This run uses the ASAP7 PDK with modified .lib files. The gates' delay, capacitance and power values were changed, so the results differ from those of the original ASAP7. The other PDK files (.lef, .gds, wire RC) are unchanged.

`src/rtl/alu_pkg.sv`:
```
// alu_pkg: opcode and FSM state encodings plus default datapath width
package alu_pkg;
    localparam int WIDTH_DEF = 64;
    typedef enum logic [1:0] {OP_AND, OP_OR, OP_XOR, OP_NOR} op_e;
    typedef enum logic {EMPTY, FULL} state_e;
endpackage

```
`src/rtl/alu_logic_unit.sv`:
```
// alu_logic_unit: shared bitwise logic unit, each result bit depends only on a[i], b[i]
module alu_logic_unit import alu_pkg::*; #(
    parameter int WIDTH = WIDTH_DEF
) (
    input  op_e              op,
    input  logic [WIDTH-1:0] a,
    input  logic [WIDTH-1:0] b,
    output logic [WIDTH-1:0] y
);
    // select one of the four bitwise functions
    always_comb begin
        y = op == OP_AND ? a & b :
            op == OP_OR  ? a | b :
            op == OP_XOR ? a ^ b : ~(a | b);
    end
endmodule

```
`src/rtl/alu_arbiter.sv`:
```
// alu_arbiter: round-robin arbitration of two requesters onto one registered logic unit
module alu_arbiter import alu_pkg::*; #(
    parameter int WIDTH = WIDTH_DEF
) (
    input  logic             clk,
    input  logic             rst_n,
    input  logic             req0_valid,
    output logic             req0_ready,
    input  logic [1:0]       req0_op,
    input  logic [WIDTH-1:0] req0_a,
    input  logic [WIDTH-1:0] req0_b,
    input  logic             req1_valid,
    output logic             req1_ready,
    input  logic [1:0]       req1_op,
    input  logic [WIDTH-1:0] req1_a,
    input  logic [WIDTH-1:0] req1_b,
    output logic             out_valid,
    input  logic             out_ready,
    output logic [WIDTH-1:0] out_result,
    output logic             out_id
);
    state_e           state_q;
    logic [WIDTH-1:0] result_q;
    logic             id_q;
    logic             last_q;
    logic             can_accept;
    logic             gnt0;
    logic             gnt1;
    op_e              op_d;
    logic [WIDTH-1:0] a_d;
    logic [WIDTH-1:0] b_d;
    logic [WIDTH-1:0] y;

    // grant when the output slot frees up; on a tie favour the requester not granted last
    always_comb begin
        can_accept = state_q == EMPTY || out_ready;
        gnt0 = rst_n && can_accept && req0_valid && (!req1_valid || last_q);
        gnt1 = rst_n && can_accept && req1_valid && (!req0_valid || !last_q);
        op_d = gnt1 ? op_e'(req1_op) : op_e'(req0_op);
        a_d  = gnt1 ? req1_a : req0_a;
        b_d  = gnt1 ? req1_b : req0_b;
    end

    alu_logic_unit #(.WIDTH(WIDTH)) u_lu (
        .op (op_d),
        .a  (a_d),
        .b  (b_d),
        .y  (y)
    );

    // EMPTY/FULL FSM with the result register; a grant always refills, otherwise a take empties
    always_ff @(posedge clk or negedge rst_n) begin
        if (!rst_n) begin
            state_q  <= EMPTY;
            result_q <= '0;
            id_q     <= 1'b0;
            last_q   <= 1'b1;
        end else if (gnt0 || gnt1) begin
            state_q  <= FULL;
            result_q <= y;
            id_q     <= gnt1;
            last_q   <= gnt1;
        end else if (out_ready) begin
            state_q  <= EMPTY;
        end
    end

    assign req0_ready = gnt0;
    assign req1_ready = gnt1;
    assign out_valid  = state_q == FULL;
    assign out_result = result_q;
    assign out_id     = id_q;
endmodule

```
`config.mk`:
```
export PLATFORM = asap7
export DESIGN_NAME = alu_arbiter
export DESIGN_NICKNAME = d
export VERILOG_FILES = /design/src/rtl/alu_pkg.sv /design/src/rtl/alu_logic_unit.sv /design/src/rtl/alu_arbiter.sv
export SDC_FILE = /design/constraint.sdc
export NUM_CORES = 1
export LEC_CHECK = 0
export BUFFER_PORTS_ARGS = -buffer_cell BUFx2_ASAP7_75t_R
export CORE_MARGIN = 1.2
export CORE_UTILIZATION = 56
export CORNER = TC
export CTS_CLUSTER_SIZE = 10
export DETAILED_ROUTE_END_ITERATION = 16
export GPL_ROUTABILITY_DRIVEN = 0
export PLACE_DENSITY = 0.91
export SLEW_MARGIN = 40
export SYNTH_ARGS = -nofsm -noshare
export SYNTH_HDL_FRONTEND = slang
export SYNTH_SLANG_ARGS = --single-unit
export TC_NLDM_LIB_FILES = /design/modified/asap7sc7p5t_AO_RVT_TT_nldm_211120.lib /design/modified/asap7sc7p5t_INVBUF_RVT_TT_nldm_220122.lib /design/modified/asap7sc7p5t_OA_RVT_TT_nldm_211120.lib /design/modified/asap7sc7p5t_SIMPLE_RVT_TT_nldm_211120.lib /design/modified/asap7sc7p5t_SEQ_RVT_TT_nldm_220123.lib
export TNS_END_PERCENT = 1
```
`constraint.sdc`:
```
# times in ps, capacitances in fF
create_clock -name clk -period 671 [get_ports clk]
set_input_delay 0 -clock clk [delete_from_list [all_inputs] [get_ports clk]]
set_output_delay 0 -clock clk [all_outputs]
set_load 2 [all_outputs]
```
`asap7_excerpts/config.mk`:
```
# Excerpt of asap7/config.mk
# The design's config.mk overrides what is set with ?=.
export DONT_USE_CELLS          = *x1p*_ASAP7* *xp*_ASAP7*
export DONT_USE_CELLS          += SDF* ICG*
export IO_PLACER_H             ?= M4
export IO_PLACER_V             ?= M5
export MIN_ROUTING_LAYER       ?= M2
export MIN_CLK_ROUTING_LAYER   ?= M4
export MAX_ROUTING_LAYER       ?= M7
```
`asap7_excerpts/tech.lef`:
```
# Excerpt of asap7/lef/asap7_tech_1x_201209.lef
LAYER M2
  TYPE ROUTING ;
  DIRECTION HORIZONTAL ;
  WIDTH 0.018 ;
  PITCH 0.045 0.036 ;
END M2
LAYER M3
  TYPE ROUTING ;
  DIRECTION VERTICAL ;
  PITCH 0.036 ;
  WIDTH 0.018 ;
END M3
LAYER M4
  TYPE ROUTING ;
  DIRECTION HORIZONTAL ;
  PITCH 0.048 ;
  WIDTH 0.024 ;
END M4
LAYER M5
  TYPE ROUTING ;
  DIRECTION VERTICAL ;
  PITCH 0.048 ;
  WIDTH 0.024 ;
END M5
LAYER M6
  TYPE ROUTING ;
  DIRECTION HORIZONTAL ;
  PITCH 0.064 ;
  WIDTH 0.032 ;
END M6
LAYER M7
  TYPE ROUTING ;
  DIRECTION VERTICAL ;
  PITCH 0.064 ;
  WIDTH 0.032 ;
  TYPE ROUTING ;
  DIRECTION VERTICAL ;
END M7
# Excerpt of asap7/lef/asap7sc7p5t_28_R_1x_220121a.lef
SITE asap7sc7p5t
  CLASS CORE ;
  SIZE 0.054 BY 0.270 ;
END asap7sc7p5t
```
`asap7_excerpts/setRC.tcl`:
```
# Excerpt of asap7/setRC.tcl
# kohm/um and fF/um, for estimates until the routed wires are extracted.
set_layer_rc -layer M2 -resistance 4.62311E-02 -capacitance 1.84542E-01
set_layer_rc -layer M3 -resistance 3.63251E-02 -capacitance 1.53955E-01
set_layer_rc -layer M4 -resistance 2.03083E-02 -capacitance 1.89434E-01
set_layer_rc -layer M5 -resistance 1.93005E-02 -capacitance 1.71593E-01
set_layer_rc -layer M6 -resistance 1.18619E-02 -capacitance 1.76146E-01
set_layer_rc -layer M7 -resistance 1.25311E-02 -capacitance 1.47030E-01
set_wire_rc -signal -resistance 3.23151E-02 -capacitance 1.73323E-01
set_wire_rc -clock -resistance 5.13971E-02 -capacitance 1.44549E-01
```
`asap7_excerpts/modified/cells.lib`:
```
/* Modified .lib (not the original ASAP7 values) */
/* An excerpt, not the whole library; the values are the modified ones that the flow read. It holds,
   for a selection of cell families, the type with the most instances after synthesis of run 1. Some
   cells of the worst setup path after synthesis of run 1 are included. Some of that path's arcs
   have their delay table, with only the index points near the path's slews and loads. Of an arc's
   conditions, only those that set its delay on the path are kept. The other tables are samples, cut
   to their first index points. Units and nominal conditions, the same in each file, are given once.
   Everything else is left out. */
/* /design/modified/asap7sc7p5t_AO_RVT_TT_nldm_211120.lib (modified) */
library (asap7sc7p5t_AO_RVT_TT_nldm_211120) {
  delay_model : table_lookup;
  capacitive_load_unit (1,ff);
  leakage_power_unit : "1pW";
  time_unit : "1ps";
  voltage_unit : "1V";
  input_threshold_pct_fall : 50;
  input_threshold_pct_rise : 50;
  nom_voltage : 0.7;
  output_threshold_pct_fall : 50;
  output_threshold_pct_rise : 50;
  slew_lower_threshold_pct_fall : 10;
  slew_lower_threshold_pct_rise : 10;
  slew_upper_threshold_pct_fall : 90;
  slew_upper_threshold_pct_rise : 90;
  lu_table_template (delay_template_7x7_x1) {
    variable_1 : input_net_transition;
    variable_2 : total_output_net_capacitance;
  }
  power_lut_template (power_template_7x7_x1) {
    variable_1 : input_transition_time;
    variable_2 : total_output_net_capacitance;
  }
  cell (AO21x1_ASAP7_75t_R) {
    area : 0.08748;
    leakage_power () {
      value : 191.706;
    }
    pin (Y) {
      direction : output;
      function : "(A1 * A2) + (B)";
      max_capacitance : 46.08;
      timing () {
        related_pin : "B";
        timing_sense : positive_unate;
        timing_type : combinational;
        when : "(!A1 * A2)";
        cell_fall (delay_template_7x7_x1) {
          index_1 ("5, 10, 20");
          index_2 ("0.72, 1.44");
          values ( \
            "18.9371, 21.7137", \
            "20.0731, 22.85", \
            "22.4018, 25.1602" \
          );
        }
      }
      internal_power () {
        related_pin : "B";
        when : "(!A1 * !A2)";
        rise_power (power_template_7x7_x1) {
          index_1 ("5, 10, 20");
          index_2 ("0.72, 1.44, 2.88");
          values ( \
            "0.0545789, 0.056768, 0.0585603", \
            "0.0523325, 0.054398, 0.0562561", \
            "0.0501314, 0.0518722, 0.0542171" \
          );
        }
      }
    }
    pin (A1) {
      direction : input;
      capacitance : 0.472621;
      rise_capacitance : 0.472621;
      fall_capacitance : 0.465357;
    }
    pin (A2) {
      direction : input;
      capacitance : 0.484517;
      rise_capacitance : 0.484517;
      fall_capacitance : 0.484168;
    }
    pin (B) {
      direction : input;
      capacitance : 0.485126;
      rise_capacitance : 0.479833;
      fall_capacitance : 0.485126;
    }
  }
}
/* /design/modified/asap7sc7p5t_INVBUF_RVT_TT_nldm_220122.lib (modified) */
library (asap7sc7p5t_INVBUF_RVT_TT_nldm_211120) {
  lu_table_template (delay_template_7x7_x1) {
    variable_1 : input_net_transition;
    variable_2 : total_output_net_capacitance;
  }
  cell (BUFx2_ASAP7_75t_R) {
    area : 0.0729;
    leakage_power () {
      value : 362.893;
    }
    pin (Y) {
      direction : output;
      function : "A";
      max_capacitance : 92.16;
    }
    pin (A) {
      direction : input;
      capacitance : 0.566336;
      rise_capacitance : 0.566336;
      fall_capacitance : 0.566284;
    }
  }
  cell (BUFx3_ASAP7_75t_R) {
    area : 0.08748;
    pin (Y) {
      direction : output;
      function : "A";
      max_capacitance : 92.16;
      timing () {
        related_pin : "A";
        timing_sense : positive_unate;
        timing_type : combinational;
        cell_rise (delay_template_7x7_x1) {
          index_1 ("10, 20");
          index_2 ("1.44, 2.88, 5.76");
          values ( \
            "11.8045, 13.4571, 16.368", \
            "14.0755, 15.7117, 18.6031" \
          );
        }
      }
    }
    pin (A) {
      direction : input;
      capacitance : 0.667365;
      rise_capacitance : 0.667365;
      fall_capacitance : 0.66734;
    }
  }
  cell (INVx1_ASAP7_75t_R) {
    area : 0.04374;
    leakage_power () {
      value : 68.5528;
    }
    pin (Y) {
      direction : output;
      function : "!A";
      max_capacitance : 46.08;
    }
    pin (A) {
      direction : input;
      capacitance : 0.477345;
      rise_capacitance : 0.477345;
      fall_capacitance : 0.477128;
    }
  }
  cell (INVx3_ASAP7_75t_R) {
    area : 0.0729;
    pin (Y) {
      direction : output;
      function : "!A";
      max_capacitance : 92.16;
      timing () {
        related_pin : "A";
        timing_sense : negative_unate;
        timing_type : combinational;
        cell_fall (delay_template_7x7_x1) {
          index_1 ("10, 20, 40");
          index_2 ("2.88, 5.76");
          values ( \
            "9.76439, 13.4358", \
            "12.8557, 17.5153", \
            "16.9909, 23.3884" \
          );
        }
      }
    }
    pin (A) {
      direction : input;
      capacitance : 1.36048;
      rise_capacitance : 1.35962;
      fall_capacitance : 1.36048;
    }
  }
}
/* /design/modified/asap7sc7p5t_OA_RVT_TT_nldm_211120.lib (modified) */
library (asap7sc7p5t_OA_RVT_TT_nldm_211120) {
  lu_table_template (delay_template_7x7_x1) {
    variable_1 : input_net_transition;
    variable_2 : total_output_net_capacitance;
  }
  cell (OAI21x1_ASAP7_75t_R) {
    area : 0.11664;
    leakage_power () {
      value : 260.558;
    }
    pin (Y) {
      direction : output;
      function : "(!A1 * !A2) + (!B)";
      max_capacitance : 46.08;
      timing () {
        related_pin : "A1";
        timing_sense : negative_unate;
        timing_type : combinational;
        cell_rise (delay_template_7x7_x1) {
          index_1 ("20, 40");
          index_2 ("0.72, 1.44");
          values ( \
            "14.5453, 17.4823", \
            "18.9083, 22.7848" \
          );
        }
      }
    }
    pin (A1) {
      direction : input;
      capacitance : 0.912168;
      rise_capacitance : 0.912168;
      fall_capacitance : 0.899581;
    }
    pin (A2) {
      direction : input;
      capacitance : 0.781048;
      rise_capacitance : 0.781048;
      fall_capacitance : 0.780986;
    }
    pin (B) {
      direction : input;
      capacitance : 1.02557;
      rise_capacitance : 1.02381;
      fall_capacitance : 1.02557;
    }
  }
}
/* /design/modified/asap7sc7p5t_SIMPLE_RVT_TT_nldm_211120.lib (modified) */
library (asap7sc7p5t_SIMPLE_RVT_TT_nldm_211120) {
  lu_table_template (delay_template_7x7_x1) {
    variable_1 : input_net_transition;
    variable_2 : total_output_net_capacitance;
  }
  power_lut_template (power_template_7x7_x1) {
    variable_1 : input_transition_time;
    variable_2 : total_output_net_capacitance;
  }
  cell (AND2x2_ASAP7_75t_R) {
    area : 0.08748;
    leakage_power () {
      value : 290.585;
    }
    pin (Y) {
      direction : output;
      function : "(A * B)";
      max_capacitance : 92.16;
      timing () {
        related_pin : "A";
        timing_sense : positive_unate;
        timing_type : combinational;
        cell_fall (delay_template_7x7_x1) {
          index_1 ("5, 10, 20");
          index_2 ("1.44, 2.88");
          values ( \
            "17.193, 19.8866", \
            "18.6835, 21.4602", \
            "21.8609, 24.5371" \
          );
        }
      }
      internal_power () {
        related_pin : "B";
        rise_power (power_template_7x7_x1) {
          index_1 ("5, 10, 20");
          index_2 ("1.44, 2.88, 5.76");
          values ( \
            "0.119066, 0.124456, 0.129976", \
            "0.116766, 0.122097, 0.127743", \
            "0.112624, 0.115718, 0.120642" \
          );
        }
      }
    }
    pin (A) {
      direction : input;
      capacitance : 0.463993;
      rise_capacitance : 0.463993;
      fall_capacitance : 0.451299;
    }
    pin (B) {
      direction : input;
      capacitance : 0.505269;
      rise_capacitance : 0.504984;
      fall_capacitance : 0.505269;
    }
  }
  cell (NAND2x1_ASAP7_75t_R) {
    area : 0.08748;
    leakage_power () {
      value : 129.554;
    }
    pin (Y) {
      direction : output;
      function : "(!A) + (!B)";
      max_capacitance : 46.08;
      timing () {
        related_pin : "A";
        timing_sense : negative_unate;
        timing_type : combinational;
        cell_rise (delay_template_7x7_x1) {
          index_1 ("5, 10, 20");
          index_2 ("0.72, 1.44");
          values ( \
            "8.50922, 10.9399", \
            "9.91585, 12.4263", \
            "12.9156, 15.3787" \
          );
        }
      }
    }
    pin (A) {
      direction : input;
      capacitance : 0.70303;
      rise_capacitance : 0.70303;
      fall_capacitance : 0.677319;
    }
    pin (B) {
      direction : input;
      capacitance : 0.703135;
      rise_capacitance : 0.702079;
      fall_capacitance : 0.703135;
    }
  }
  cell (NOR2x2_ASAP7_75t_R) {
    area : 0.1458;
    leakage_power () {
      value : 264.243;
    }
    pin (Y) {
      direction : output;
      function : "(!A * !B)";
      max_capacitance : 92.16;
      timing () {
        related_pin : "A";
        timing_sense : negative_unate;
        timing_type : combinational;
        cell_rise (delay_template_7x7_x1) {
          index_1 ("5, 10, 20");
          index_2 ("1.44, 2.88, 5.76");
          values ( \
            "10.1787, 13.3005, 19.4426", \
            "11.8065, 14.9485, 21.1212", \
            "14.374, 17.8835, 24.1029" \
          );
        }
      }
    }
    pin (A) {
      direction : input;
      capacitance : 1.42878;
      rise_capacitance : 1.37835;
      fall_capacitance : 1.42878;
    }
    pin (B) {
      direction : input;
      capacitance : 1.51761;
      rise_capacitance : 1.51761;
      fall_capacitance : 1.5122;
    }
  }
  cell (OR3x1_ASAP7_75t_R) {
    area : 0.08748;
    leakage_power () {
      value : 203.5;
    }
    pin (Y) {
      direction : output;
      function : "(A) + (B) + (C)";
      max_capacitance : 46.08;
      timing () {
        related_pin : "A";
        timing_sense : positive_unate;
        timing_type : combinational;
        cell_rise (delay_template_7x7_x1) {
          index_1 ("5, 10");
          index_2 ("0.72, 1.44, 2.88");
          values ( \
            "8.38196, 10.3099, 13.9738", \
            "9.43765, 11.362, 15.0317" \
          );
        }
      }
    }
    pin (A) {
      direction : input;
      capacitance : 0.473207;
      rise_capacitance : 0.473207;
      fall_capacitance : 0.47153;
    }
    pin (B) {
      direction : input;
      capacitance : 0.44245;
      rise_capacitance : 0.433394;
      fall_capacitance : 0.44245;
    }
    pin (C) {
      direction : input;
      capacitance : 0.442678;
      rise_capacitance : 0.432778;
      fall_capacitance : 0.442678;
    }
  }
  cell (TIEHIx1_ASAP7_75t_R) {
    area : 0.04374;
    leakage_power () {
      value : 1.97287;
    }
    pin (H) {
      direction : output;
      function : "1";
    }
  }
  cell (XOR2x2_ASAP7_75t_R) {
    area : 0.16038;
    leakage_power () {
      value : 380.479;
    }
    pin (Y) {
      direction : output;
      function : "(A * !B) + (!A * B)";
      max_capacitance : 92.16;
      timing () {
        related_pin : "A";
        timing_sense : negative_unate;
        timing_type : combinational;
        when : "B";
        cell_rise (delay_template_7x7_x1) {
          index_1 ("10, 20");
          index_2 ("1.44, 2.88");
          values ( \
            "38.1919, 42.4914", \
            "41.8711, 46.1248" \
          );
        }
      }
    }
    pin (A) {
      direction : input;
      capacitance : 0.837962;
      rise_capacitance : 0.763624;
      fall_capacitance : 0.837962;
    }
    pin (B) {
      direction : input;
      capacitance : 0.884548;
      rise_capacitance : 0.884548;
      fall_capacitance : 0.877547;
    }
  }
}
/* /design/modified/asap7sc7p5t_SEQ_RVT_TT_nldm_220123.lib (modified) */
library (asap7sc7p5t_SEQ_RVT_TT_nldm_220123) {
  lu_table_template (delay_template_7x7) {
    variable_1 : input_net_transition;
    variable_2 : total_output_net_capacitance;
  }
  power_lut_template (passive_power_template_7x1) {
    variable_1 : input_transition_time;
  }
  cell (DFFASRHQNx1_ASAP7_75t_R) {
    area : 0.37908;
    leakage_power () {
      value : 444.375;
    }
    pin (QN) {
      direction : output;
      function : "IQN";
      max_capacitance : 46.08;
      timing () {
        related_pin : "CLK";
        timing_sense : non_unate;
        timing_type : rising_edge;
        cell_fall (delay_template_7x7) {
          index_1 ("5, 10");
          index_2 ("0.72, 1.44, 2.88, 5.76");
          values ( \
            "32.4361, 36.0425, 41.674, 50.0001", \
            "33.4972, 37.1119, 42.7461, 51.0722" \
          );
        }
      }
    }
    pin (CLK) {
      direction : input;
      capacitance : 0.449012;
      rise_capacitance : 0.449012;
      fall_capacitance : 0.447263;
      internal_power () {
        when : "(!D * !RESETN * !SETN * !QN)";
        rise_power (passive_power_template_7x1) {
          index_1 ("5, 10, 20");
          values ( \
            "0.18958, 0.187517, 0.184052" \
          );
        }
      }
    }
    pin (D) {
      direction : input;
      capacitance : 0.544829;
      rise_capacitance : 0.544829;
      fall_capacitance : 0.541992;
    }
    pin (RESETN) {
      direction : input;
      capacitance : 0.717596;
      rise_capacitance : 0.717596;
      fall_capacitance : 0.715204;
    }
    pin (SETN) {
      direction : input;
      capacitance : 1.04707;
      rise_capacitance : 1.04492;
      fall_capacitance : 1.04707;
    }
    ff (IQN,IQNN) {
      clear : "!SETN";
      clocked_on : "CLK";
      next_state : "!D";
      preset : "!RESETN";
    }
  }
}
```
The following results are with the modified .lib, not the original.
* The excerpt's cells in the synthesized netlist of run 1
** Instances and area
- AND2x2 :: number 254, area 22.220 um^2
- AO21x1 :: number 192, area 16.796 um^2
- OR3x1 :: number 128, area 11.197 um^2
- BUFx2 :: number 81, area 5.905 um^2
- INVx1 :: number 69, area 3.018 um^2
- DFFASRHQNx1 :: number 67, area 25.398 um^2
- XOR2x2 :: number 64, area 10.264 um^2
- BUFx3 :: number 39, area 3.412 um^2
- OAI21x1 :: number 4, area 0.467 um^2
- NOR2x2 :: number 1, area 0.146 um^2
- NAND2x1 :: number 1, area 0.087 um^2
- INVx3 :: number 1, area 0.073 um^2
- TIEHIx1 :: number 1, area 0.044 um^2
- other types (9) :: number 79, area 11.227 um^2
- all cells :: number 981, area 110.254 um^2

* Worst setup path after synthesis of run 1, arc by arc
No wires, ideal clock.
** Launch
- Path type :: flip-flop to flip-flop
- Clock arrival at the launching flip-flop :: 0.0 ps
** Arc by arc
- DFFASRHQNx1 :: pins CLK->QN, edge in and out rise->fall, slew at the input 0.0 ps, output load 2.73 fF, cell delay 40.0 ps, arrival at the output 40.0 ps
- OAI21x1 :: pins A1->Y, edge in and out fall->rise, slew at the input 23.0 ps, output load 1.21 fF, cell delay 17.3 ps, arrival at the output 57.3 ps
- AO211x2 :: pins C->Y, edge in and out rise->rise, slew at the input 20.7 ps, output load 4.19 fF, cell delay 30.0 ps, arrival at the output 87.3 ps
- INVx3 :: pins A->Y, edge in and out rise->fall, slew at the input 22.6 ps, output load 3.48 fF, cell delay 14.4 ps, arrival at the output 101.7 ps
- BUFx6f :: pins A->Y, edge in and out fall->fall, slew at the input 15.6 ps, output load 9.71 fF, cell delay 16.9 ps, arrival at the output 118.7 ps
- BUFx6f :: pins A->Y, edge in and out fall->fall, slew at the input 10.9 ps, output load 4.51 fF, cell delay 13.3 ps, arrival at the output 132.0 ps
- AND2x2 :: pins A->Y, edge in and out fall->fall, slew at the input 6.8 ps, output load 0.49 fF, cell delay 15.9 ps, arrival at the output 147.9 ps
- AO21x1 :: pins B->Y, edge in and out fall->fall, slew at the input 6.0 ps, output load 1.29 fF, cell delay 21.4 ps, arrival at the output 169.2 ps
- XOR2x2 :: pins A->Y, edge in and out fall->rise, slew at the input 12.4 ps, output load 0.44 fF, cell delay 36.1 ps, arrival at the output 205.3 ps
- AO221x1 :: pins B1->Y, edge in and out rise->rise, slew at the input 9.6 ps, output load 0.67 fF, cell delay 21.9 ps, arrival at the output 227.2 ps
- BUFx3 :: pins A->Y, edge in and out rise->rise, slew at the input 12.0 ps, output load 0.54 fF, cell delay 11.2 ps, arrival at the output 238.5 ps
** At the end point
- Data arrival time :: 238.5 ps
- Required time :: 659.8 ps
- Path slack :: 421.3 ps

The following results are with the modified .lib, not the original.
==> results.md, run 1 <==
* Switching pwr at 0.000178 W
* Max-cap violations at 0
* Seq/Total Area, Yosys at 23.0%
* Dominant synthesized flop cell: DFFASRHQNx1
* Dpl cells at 1362
* Syn Inst Count at 981
* Logic pwr share at 58.3%
* Vias in the first global route at 9509
* Num CTS Buffers at 9
* Final setup viols at 0
* First-pass iteration count of the detailed router at 4
* Post-cts sizing count at 0
* CP cell instances: OAI21x1 -> AO211x2 -> INVx3 -> BUFx6f -> OR2x2 -> AND2x2 -> AO221x1
* CTS Sinks at 67
* TritonCTS clock tree: done
* Distinct cells, synth at 22
* Num rows at 51
* Seq cells post-synth at 67
* Hold buffers post-CTS at 4
* CP max FO at 130
* Total gr overflow at 0
* GR Layer Usage M4 at 5.34%
* Max Clock Skew at 2.69 ps
* Non-Filler Instances at 1382
* Rel. slew slack at 43.9%
* M3 GRT Util at 25.1%
* Die height at 16.4 µm
* Max Fclk at 2730 MHz
* CTS root buf: BUFx4
* Violated checks: hold timing
* Avg WL per Cell at 2.03 µm
* Hold WS at -0.865 ps
* CP Launch Type: register
* Initial Util at 57.2%
* Largest family of logic cells by synthesized area: simple AND/OR/NAND/NOR gates
* PD cells at 3280 mW/mm²
* Post-route minimum period at 367 ps
* CP max-delay cell: AND2x2
* Slew @ Worst Pin at 179 ps
* Status: finished with violations
* Post-synth ARST share at 100%
* Share of the synthesized area in the top cell type at 23.0%
* Most common library cells after synthesis: AND2x2 (254), AO21x1 (192), OR3x1 (128)
* Syn Area/Cell at 0.112 µm²
* Critical path type: reg -> reg
* Full die area at 270 µm²
* Hold crit path type: in -> async
* Simple-gate share of the synthesized area at 30.9%
* Global-route usage over all layers at 12.3%
* Clock Path Buffers at 2
* Max IR drop VDD at 0.00112 V
* RSZ-0062 raised after global routing: false
* First-pass GRT wire length at 4330 µm
* Starting DRC count in detailed routing at 301
* Adder-Cell Fraction of Synth Area at 0%
* # H-tree levels at 3
* Reg power frac at 25.6%
* Crit path DAT at 396 ps
* Largest net degree at the start of global routing at 131
* Capturing point of the worst reg2reg path: out_result[0]
* RR Startpoint: out_valid
* Critical path endpoint category: register
* Clock power frac at 16.1%
* FF-to-FF setup slack at 304 ps
* Depth of the worst register-to-register path at 7
* Area Overhead vs Synth at 20.8%
* Setup TNS Final at 0 ps
* Mapped Area at 110 µm²
* Boundary Pins at 333
* Fin crit share at 54.7%
* Worst skew pair latency at 42 ps
* DRC viols at 0
* Die X-Extent at 16.4 µm
* Int Power at 0.000258 W
* Compound-Gate Fraction of Synth Area at 24.7%
* Nets at 1540
* M2 Use GR at 22.6%
* CP peak stage delay at 79 ps
* Setup repair bufs after CTS at 0
* Post-DP HPWL at 2170 µm
* Static Leakage at 203 nW
* Switching Share at 40.8%
* Reg clk slew, reported paths at 15 ps
* Most common cell in the netlist: AND2x2
* GRT Max-Usage Layer: M3
* Vias per cell at 6.98
* CORE AREA at 193 µm²
* Yosys top cell by area: DFFASRHQNx1
* Share of cells above drive strength 1 at 53.4%
* Total routed wirelength at 2800 µm
* Synth area leaders: DFFASRHQNx1 (23%), AND2x2 (20%), AO21x1 (15%)
* Hold Vio Cnt, Final at 2
* Antenna Cells at 0
* Via count at 9650
* Final ANT Viol Nets at 0
* Yosys warns at 1
* Final count of pins violating max slew at 0
* Xor and xnor area share after synthesis at 9.31%
* IO buf count at 332
* Data required, critical path at 701 ps
-- cells by family after synthesis --
logic type,count (synthesis)
xor gates and xnor gates,64
other,1
DFF,67
and+or+nand+nor,388
AOI/OAI and AO/OA,265
buffers and inverters,196
-- sequential cells by signal, summed over array words and instances (netlist names) --
| register | flops |
|---|---|
| last_q | 1 |
| out_id | 1 |
| out_result | 64 |
| out_valid | 1 |
-- per-stage QoR --
step	worst slack, ps	total power, W	cell area [µm²]	hold slack (ps)	util [%]
2_1_floorplan	421	0.000322	113	-16.5	-
3_3_place_gp	287	0.000361	130	14.2	67.7
3_5_place_dp	297	0.000367	131	14.9	68.2
4_1_cts	297	0.000438	133	1.48	69.1
5_1_grt	284	0.000457	133	2.14	69.1
6_report	304	0.000436	133	-0.865	69.1
-- layout by cell type, fill, tap and decap left out, types with 4 or more instances in the layout --
| cell | netlist | routed |
|---|---|---|
| AO21x1 | 192 | 191 |
| OR3x1 | 128 | 128 |
| OAI21x1 | 4 | 4 |
| AO221x1 | 64 | 64 |
| BUFx4 | 0 | 9 |
| BUFx2 | 81 | 336 |
| DFFASRHQNx1 | 67 | 67 |
| TIEHIx1 | 1 | 67 |
| INVx1 | 69 | 72 |
| XOR2x2 | 64 | 64 |
| AND2x2 | 254 | 254 |
-- critical path: cells and delay by family (launching register included) --
family,cells,cell delay (ps)
and+or+nand+nor,2,105
DFF,1,43
AOI/OAI and AO/OA,3,123
buffers and inverters,2,68
-- metal layers --
metal	vias to the layer above	wire length, µm
M3	752	1310
M1	3796	-
M5	2	300
M4	241	395
M6	2	0
M7	-	0
M2	4857	789
-- area by class of cell --
type	count	area (µm²)
multi-input combinational	717	71.5
fill	1101	59.4
timing repair buffer	343	25.7
sequential	67	25.4
inverter	70	3.09
tap	102	2.97
tie	67	2.93
clock buffer	11	1.27
clock inverter	5	0.277
-- how the worst max path moves through the flow --
| stage | cells past startpoint | slack (ps) | start | end |
|---|---|---|---|---|
| floorplan | 10 | 421 | out_valid | out_result[27] |
| global placement | 7 | 287 | out_valid | out_result[10] |
| detailed placement | 7 | 297 | out_valid | out_result[0] |
| CTS | 7 | 297 | out_valid | out_result[0] |
| global route | 7 | 284 | out_valid | out_result[0] |
| finish | 7 | 304 | out_valid | out_result[0] |
-- power groups by stage --
| stage | clock network (W) | logic (W) | registers, W |
|---|---|---|---|
| 6_report | 0.0000704 | 0.000254 | 0.000112 |
| 5_1_grt | 0.0000745 | 0.000269 | 0.000113 |
| 4_1_cts | 0.0000709 | 0.000255 | 0.000112 |
| 3_5_place_dp | 0 | 0.000254 | 0.000113 |
| 3_3_place_gp | 0 | 0.000248 | 0.000112 |
| 2_1_floorplan | 0 | 0.000210 | 0.000112 |
Note: power is estimated with default switching activity, not from simulation.
==> run 2, diff against run 1 <==
- ABC_AREA: default -> 1
- PLACE_DENSITY: 0.91 -> 0.87
- clock period: 671 -> 345 ps (I/O delays scaled with it)
The following results are with the modified .lib, not the original.
==> results.md, run 2 <==
* Global-route usage over all layers at 13.0% (was 12.3%)
* Logic pwr share at 66.1% (was 58.3%)
* CP peak stage delay at 70 ps (was 79 ps)
* # fillers at 1435 (was 1101)
* Int Power at 0.000575 W (was 0.000258 W)
* Reg power frac at 21.5% (was 25.6%)
* Synth area leaders: NAND2x1 (18%), OAI21x1 (18%), DFFASRHQNx1 (16%) (was DFFASRHQNx1 (23%), AND2x2 (20%), AO21x1 (15%))
* Reg area at 25.4 µm² (unchanged)
* Multi-input gate area at 114 µm² (was 71.5 µm²)
* Fin crit share at 83.4% (was 54.7%)
* FF-to-FF setup slack at 57 ps (was 304 ps)
* CP max FO at 41 (was 130)
* Crit path DAT at 320 ps (was 396 ps)
* Max Clock Skew at 2.15 ps (was 2.69 ps)
* CP cell instances: OAI21x1 -> BUFx3 -> NOR2x2 -> NAND2x1 -> NAND2x1 -> OAI21x1 -> OR2x2 -> NAND2x1 -> OAI21x1 (was OAI21x1 -> AO211x2 -> INVx3 -> BUFx6f -> OR2x2 -> AND2x2 -> AO221x1)
* Full die area at 366 µm² (was 270 µm²)
* CTS root buf: BUFx4 (unchanged)
* CORE AREA at 274 µm² (was 193 µm²)
* Dominant synthesized flop cell: DFFASRHQNx1 (unchanged)
* Avg WL per Cell at 2.00 µm (was 2.03 µm)
* Num CTS Buffers at 9 (unchanged)
* Initial Util at 57.2% (about the same)
* Final count of pins violating max slew at 0 (unchanged)
* RR Startpoint: out_valid (unchanged)
* Static Leakage at 235 nW (was 203 nW)
* First-pass iteration count of the detailed router at 4 (unchanged)
* Boundary Pins at 333 (unchanged)
* Reg clk slew, reported paths at 17 ps (was 15 ps)
* Post-DP HPWL at 3020 µm (was 2170 µm)
* Seq/Total Area, Yosys at 16.2% (was 23.0%)
* IO buf count at 332 (unchanged)
* Capturing point of the worst reg2reg path: out_result[5] (was out_result[0])
* Max IR drop VDD at 0.00339 V (was 0.00112 V)
* CP Launch Type: register (unchanged)
* Vias per cell at 7.06 (was 6.98)
* Clock Path Buffers at 2 (unchanged)
* Slew @ Worst Pin at 150 ps (was 179 ps)
* Post-synth ARST share at 100% (unchanged)
* M3 WL at 1920 µm (was 1310 µm)
* Antenna Cells at 0 (unchanged)
* First-pass GRT wire length at 6280 µm (was 4330 µm)
* Hold crit path type: in -> async (unchanged)
* Share of the synthesized area in the top cell type at 18.1% (was 23.0%)
* Via count at 14000 (was 9650)
* Seq cells post-synth at 67 (unchanged)
* Distinct cells, synth at 20 (was 22)
* Most common cell in the netlist: NAND2x1 (was AND2x2)
* Status: complete, no violations (was finished with violations)
* Final ANT Viol Nets at 0 (unchanged)
* M4 routed WL at 562 µm (was 395 µm)
* Yosys warns at 1 (unchanged)
* Starting DRC count in detailed routing at 202 (was 301)
* DRC viols at 0 (unchanged)
* Setup repair bufs after CTS at 0 (unchanged)
* Critical path endpoint category: register (unchanged)
* Nets at 2119 (was 1540)
* Syn Inst Count at 1465 (was 981)
* Max-cap violations at 0 (unchanged)
* Most frequent cells in the layout: BUFx2 (374), NAND2x1 (325), OAI21x1 (242) (was BUFx2 (336), AND2x2 (254), AO21x1 (191))
* Commonest non-fill, non-tap cell in the layout: BUFx2 (unchanged)
* Critical path type: reg -> reg (unchanged)
* PD cells at 6700 mW/mm² (was 3280 mW/mm²)
* Switching pwr at 0.000684 W (was 0.000178 W)
* Post-route minimum period at 288 ps (was 367 ps)
* Most common library cells after synthesis: NAND2x1 (325), OAI21x1 (242), INVx1 (234) (was AND2x2 (254), AO21x1 (192), OR3x1 (128))
* Rel. slew slack at 53.1% (was 43.9%)
* Max reg flops at 64 (unchanged)
* Area Overhead vs Synth at 20.0% (was 20.8%)
* Share of cells above drive strength 1 at 28.3% (was 53.4%)
* Wl on M2 at 1240 µm (was 789 µm)
* Num rows at 61 (was 51)
* Mapped Area at 157 µm² (was 110 µm²)
* Non-Filler Instances at 1981 (was 1382)
* CP max-delay cell: NOR2x2 (was AND2x2)
* Yosys top cell by area: NAND2x1 (was DFFASRHQNx1)
* RSZ-0062 raised after global routing: false (unchanged)
* Syn Area/Cell at 0.107 µm² (was 0.112 µm²)
* Max Fclk at 3470 MHz (was 2730 MHz)
* Dpl cells at 1923 (was 1362)
* Largest net degree at the start of global routing at 70 (was 131)
* Vias in the first global route at 13200 (was 9509)
* Final setup viols at 0 (unchanged)
* TritonCTS clock tree: done (unchanged)
* Worst skew pair latency at 43 ps (was 42 ps)
* Depth of the worst register-to-register path at 9 (was 7)
* Data required, critical path at 377 ps (was 701 ps)
* Post-cts sizing count at 0 (unchanged)
* Hold Vio Cnt, Final at 0 (was 2)
* CTS Sinks at 67 (unchanged)
* Total routed wirelength at 3960 µm (was 2800 µm)
* First element of the critical path: out_valid (unchanged)
* # H-tree levels at 3 (unchanged)
* Die X-Extent at 19.1 µm (was 16.4 µm)
* Clock power frac at 12.3% (was 16.1%)
* Switching Share at 54.3% (was 40.8%)
* Setup TNS Final at 0 ps (unchanged)
* Hold buffers post-CTS at 42 (was 4)
* Die height at 19.1 µm (was 16.4 µm)
* Total gr overflow at 0 (unchanged)
[run 2: cell types whose count changed after synthesis, moves of 21 or more]
cell / previous run / this run
AND2x2: 254 / 48
AO21x1: 192 / 3
AO221x1: 64 / 0
AOI21x1: 0 / 180
INVx1: 69 / 234
NAND2x1: 1 / 325
NAND2x2: 0 / 42
NAND3x1: 0 / 72
NOR2x1: 0 / 22
OAI21x1: 4 / 242
OR3x1: 128 / 107
XOR2x2: 64 / 0
[run 2: worst max-delay path by stage]
| stage | cells past startpoint | to |
|---|---|---|
| 6_report | 9 | out_result[5] |
| 5_1_grt | 9 | out_result[5] |
| 4_1_cts | 8 | out_result[36] |
| 3_5_place_dp | 8 | out_result[36] |
| 3_3_place_gp | 8 | out_result[36] |
| 2_1_floorplan | 11 | out_result[33] |
[run 2: per-stage QoR]
step	utilization (%)	instance area [µm²]	total power (W)	setup WS, ps	hold slack, ps
after global placement	66.9	183	0.00109	67.9	27.4
after global routing	68.7	188	0.00132	45.8	2.36
after detailed placement	66.9	183	0.00110	58.6	28.9
after CTS	68.7	188	0.00126	60.5	1.48
after floorplan	-	160	0.000895	120	-16.5
final	68.7	188	0.00126	57.2	0.0241
[run 2: layout make-up]
cell class | instances | area share [%]
inverters | 236 | 5.54
clock inverters | 4 | 0.178
well taps | 122 | 1.89
multi-input cells | 1070 | 60.5
clock buffers | 12 | 0.768
tie cells | 67 | 1.56
repair buffers | 403 | 16.1
flip-flops and latches | 67 | 13.5
[run 2: cell families (layout without fill, tap and decap cells)]
| logic type | after synthesis | in the layout | share of synthesized area (%) |
|---|---|---|---|
| simple gates | 645 | 645 | 41.0 |
| buf+inv | 327 | 655 | 11.2 |
| other cells | 1 | 67 | 0.0279 |
| compound gates | 425 | 425 | 31.6 |
| flops | 67 | 67 | 16.2 |
[run 2: routing by layer]
| layer | track usage, % | vias up | part of all wire [%] |
|---|---|---|---|
| M6 | 0 | 0 | 0 |
| M1 | - | 5399 | - |
| M7 | 0 | - | 0 |
| M3 | 26.8 | 1065 | 49 |
| M2 | 28.3 | 7312 | 31 |
| M4 | 3.63 | 205 | 14 |
| M5 | 4.59 | 0 | 6.0 |
[run 2: worst max-delay path: cells and delay by family (launching register included)]
| kind | cells | cell delay [ps] |
|---|---|---|
| AO/OA/AOI/OAI | 3 | 51 |
| buffers and inverters | 1 | 40 |
| flip-flops | 1 | 44 |
| AND/OR/NAND/NOR | 5 | 132 |
[run 2: power by group through the flow]
| stage | clock network (W) | registers (W) | logic (W) |
|---|---|---|---|
| 3_5_place_dp | 0 | 0.000274 | 0.000827 |
| 2_1_floorplan | 0 | 0.000270 | 0.000625 |
| 5_1_grt | 0.000164 | 0.000276 | 0.000885 |
| 6_report | 0.000155 | 0.000271 | 0.000833 |
| 3_3_place_gp | 0 | 0.000274 | 0.000812 |
| 4_1_cts | 0.000156 | 0.000271 | 0.000836 |
==> run 3, diff against run 2 <==
- clock period: 345 -> 300 ps (I/O delays scaled with it)
The following results are with the modified .lib, not the original.
==> results.md, run 3 (same netlist as run 2, synthesis figures left out) <==
* Status: complete, no violations (unchanged)
* RSZ-0062 raised after global routing: false (unchanged)
* DRC viols at 0 (unchanged)
* CP Depth at 9 (unchanged)
* M3 GRT Util at 27.5% (was 26.8%)
* Capturing point of the worst reg2reg path: out_result[1] (was out_result[5])
* Max-cap violations at 0 (unchanged)
* Data required, critical path at 331 ps (was 377 ps)
* First-pass iteration count of the detailed router at 4 (unchanged)
* Slew @ Worst Pin at 118 ps (was 150 ps)
* Die height at 19.1 µm (unchanged)
* Post-cts sizing count at 0 (unchanged)
* Starting DRC count in detailed routing at 173 (was 202)
* Full die area at 366 µm² (unchanged)
* CP Launch Type: register (unchanged)
* PD cells at 7600 mW/mm² (was 6700 mW/mm²)
* Nets at 2129 (was 2119)
* Largest net degree at the start of global routing at 70 (unchanged)
* Max Clock Skew at 1.93 ps (was 2.15 ps)
* Total routed wirelength at 4020 µm (was 3960 µm)
* First element of the critical path: out_valid (unchanged)
* Boundary Pins at 333 (unchanged)
* CTS root buf: BUFx4 (unchanged)
* Num CTS Buffers at 9 (unchanged)
* Static Leakage at 239 nW (was 235 nW)
* Max Fclk at 3940 MHz (was 3470 MHz)
* Final setup viols at 0 (unchanged)
* Share of cells above drive strength 1 at 28.5% (was 28.3%)
* CTS Sinks at 67 (unchanged)
* First-pass GRT wire length at 6400 µm (was 6280 µm)
* Vias in the first global route at 13500 (was 13200)
* Num rows at 61 (unchanged)
* TritonCTS clock tree: done (unchanged)
* Critical Path End: out_result[1] (was out_result[5])
* Commonest non-fill, non-tap cell in the layout: BUFx2 (unchanged)
* Via count at 13900 (was 14000)
* Reg power frac at 21.8% (was 21.5%)
* Critical path endpoint category: register (unchanged)
* Worst Path Buf+Inv at 3 (was 1)
* M2 Use GR at 28.2% (was 28.3%)
* Max IR drop VDD at 0.00456 V (was 0.00339 V)
* Worst skew pair latency at 42 ps (was 43 ps)
* GRT Max-Usage Layer: M2 (unchanged)
* Cell mode on critical path: OAI21x1
* Vias per cell at 6.99 (was 7.06)
* Clock power frac at 10.8% (was 12.3%)
* Post-route minimum period at 254 ps (was 288 ps)
* Initial Util at 57.2% (unchanged)
* CORE AREA at 274 µm² (unchanged)
* Reg clk slew, reported paths at 16 ps (was 17 ps)
* # H-tree levels at 3 (unchanged)
* RR Startpoint: out_valid (unchanged)
* Global-route usage over all layers at 13.3% (was 13.0%)
* CP peak stage delay at 44 ps (was 70 ps)
* Dpl cells at 1930 (was 1923)
* Logic pwr share at 67.4% (was 66.1%)
* Switching pwr at 0.000789 W (was 0.000684 W)
* Design Area, Final at 189 µm² (was 188 µm²)
* IO buf count at 332 (unchanged)
* Hold Vio Cnt, Final at 0 (unchanged)
* Max reg flops at 64 (unchanged)
* FF-to-FF setup slack at 46 ps (was 57 ps)
* Setup TNS Final at 0 ps (unchanged)
* CP max-delay cell: DFFASRHQNx1 (was NOR2x2)
* GR Layer Usage M4 at 4.40% (was 3.63%)
* Avg WL per Cell at 2.02 µm (was 2.00 µm)
* Depth of the worst register-to-register path at 9 (unchanged)
* Non-Filler Instances at 1990 (was 1981)
* Crit path DAT at 285 ps (was 320 ps)
* Final Util at 69.1% (was 68.7%)
* Final count of pins violating max slew at 0 (unchanged)
* Clock Path Buffers at 2 (unchanged)
* Rel. slew slack at 63.2% (was 53.1%)
* Total gr overflow at 0 (unchanged)
* Area Overhead vs Synth at 20.7% (was 20.0%)
* Placed Area at 184 µm² (was 183 µm²)
* Final ANT Viol Nets at 0 (unchanged)
* CP delay by family, top: buffers and inverters (was simple AND/OR/NAND/NOR gates)
* Hold WS at 4.03 ps (was 0.0241 ps)
* Die X-Extent at 19.1 µm (unchanged)
* Int Power at 0.000648 W (was 0.000575 W)
* Switching Share at 54.9% (was 54.3%)
* Most frequent cells in the layout: BUFx2 (377), NAND2x1 (325), OAI21x1 (242) (was BUFx2 (374), NAND2x1 (325), OAI21x1 (242))
* Post-DP HPWL at 3120 µm (was 3020 µm)
* Antenna Cells at 0 (unchanged)
* CP max FO at 31 (was 41)
* Fin crit share at 84.5% (was 83.4%)
* Hold crit path type: in -> reg (was in -> async)
* # fillers at 1451 (was 1435)
* CP cell instances: OAI21x1 -> BUFx3 -> OR3x1 -> NAND2x2 -> BUFx10 -> BUFx6f -> OAI21x1 -> AOI21x1 -> OAI21x1 (was OAI21x1 -> BUFx3 -> NOR2x2 -> NAND2x1 -> NAND2x1 -> OAI21x1 -> OR2x2 -> NAND2x1 -> OAI21x1)
* Critical path type: reg -> reg (unchanged)
[run 3: layer usage]
metal | vias to the layer above | routed length (µm)
M3 | 1092 | 1970
M1 | 5418 | -
M4 | 203 | 594
M7 | - | 0
M2 | 7191 | 1230
M5 | 0 | 225
M6 | 0 | 0
[run 3: per-stage QoR]
stage / setup WS, ps / power [W]
floorplan: 75.5 / 0.00103
global placement: 55.0 / 0.00126
detailed placement: 49.0 / 0.00128
CTS: 48.4 / 0.00144
global route: 36.2 / 0.00151
finish: 46.4 / 0.00144
[run 3: final cells by class]
| type | count | area [µm²] | area share, % |
|---|---|---|---|
| clock buffer | 10 | 1.09 | 0.578 |
| clock inverter | 5 | 0.306 | 0.162 |
| inverter | 236 | 10.4 | 5.50 |
| multi-input combinational | 1070 | 114 | 60.1 |
| sequential | 67 | 25.4 | 13.4 |
| tap | 122 | 3.56 | 1.88 |
| tie | 67 | 2.93 | 1.55 |
| timing repair buffer | 413 | 31.7 | 16.8 |
[run 3: worst min-delay path by stage]
stage	from	to	slack, ps	depth (start not counted)
2_1_floorplan	rst_n	last_q	-17	0
3_5_place_dp	rst_n	out_valid	23	2
4_1_cts	req1_a[14]	out_result[14]	3	6
6_report	req1_b[17]	out_result[17]	4	6
5_1_grt	req1_b[60]	out_result[60]	4	6
3_3_place_gp	rst_n	out_valid	22	2
[run 3: worst reg2reg max path, stage by stage (launching register included)]
cell and delay, ps:
DFFASRHQNx1 44, OAI21x1 35, BUFx3 37, OR3x1 27
NAND2x2 8, BUFx10 18, BUFx6f 36, OAI21x1 12
AOI21x1 12, OAI21x1 14
[run 3: power by group through the flow]
stage | sequential (W) | clock (W) | combinational [W]
2_1_floorplan | 0.000310 | 0 | 0.000719
3_3_place_gp | 0.000315 | 0 | 0.000941
3_5_place_dp | 0.000316 | 0 | 0.000960
4_1_cts | 0.000313 | 0.000155 | 0.000971
5_1_grt | 0.000319 | 0.000163 | 0.00103
6_report | 0.000313 | 0.000156 | 0.000968
[run 3: what timing repair did]
| item | 4_1_cts | 5_1_grt |
|---|---|---|
| setup buffers | 0 | 0 |
| hold buffers | 45 | 0 |
| hold endpoints to repair | 84 | 0 |
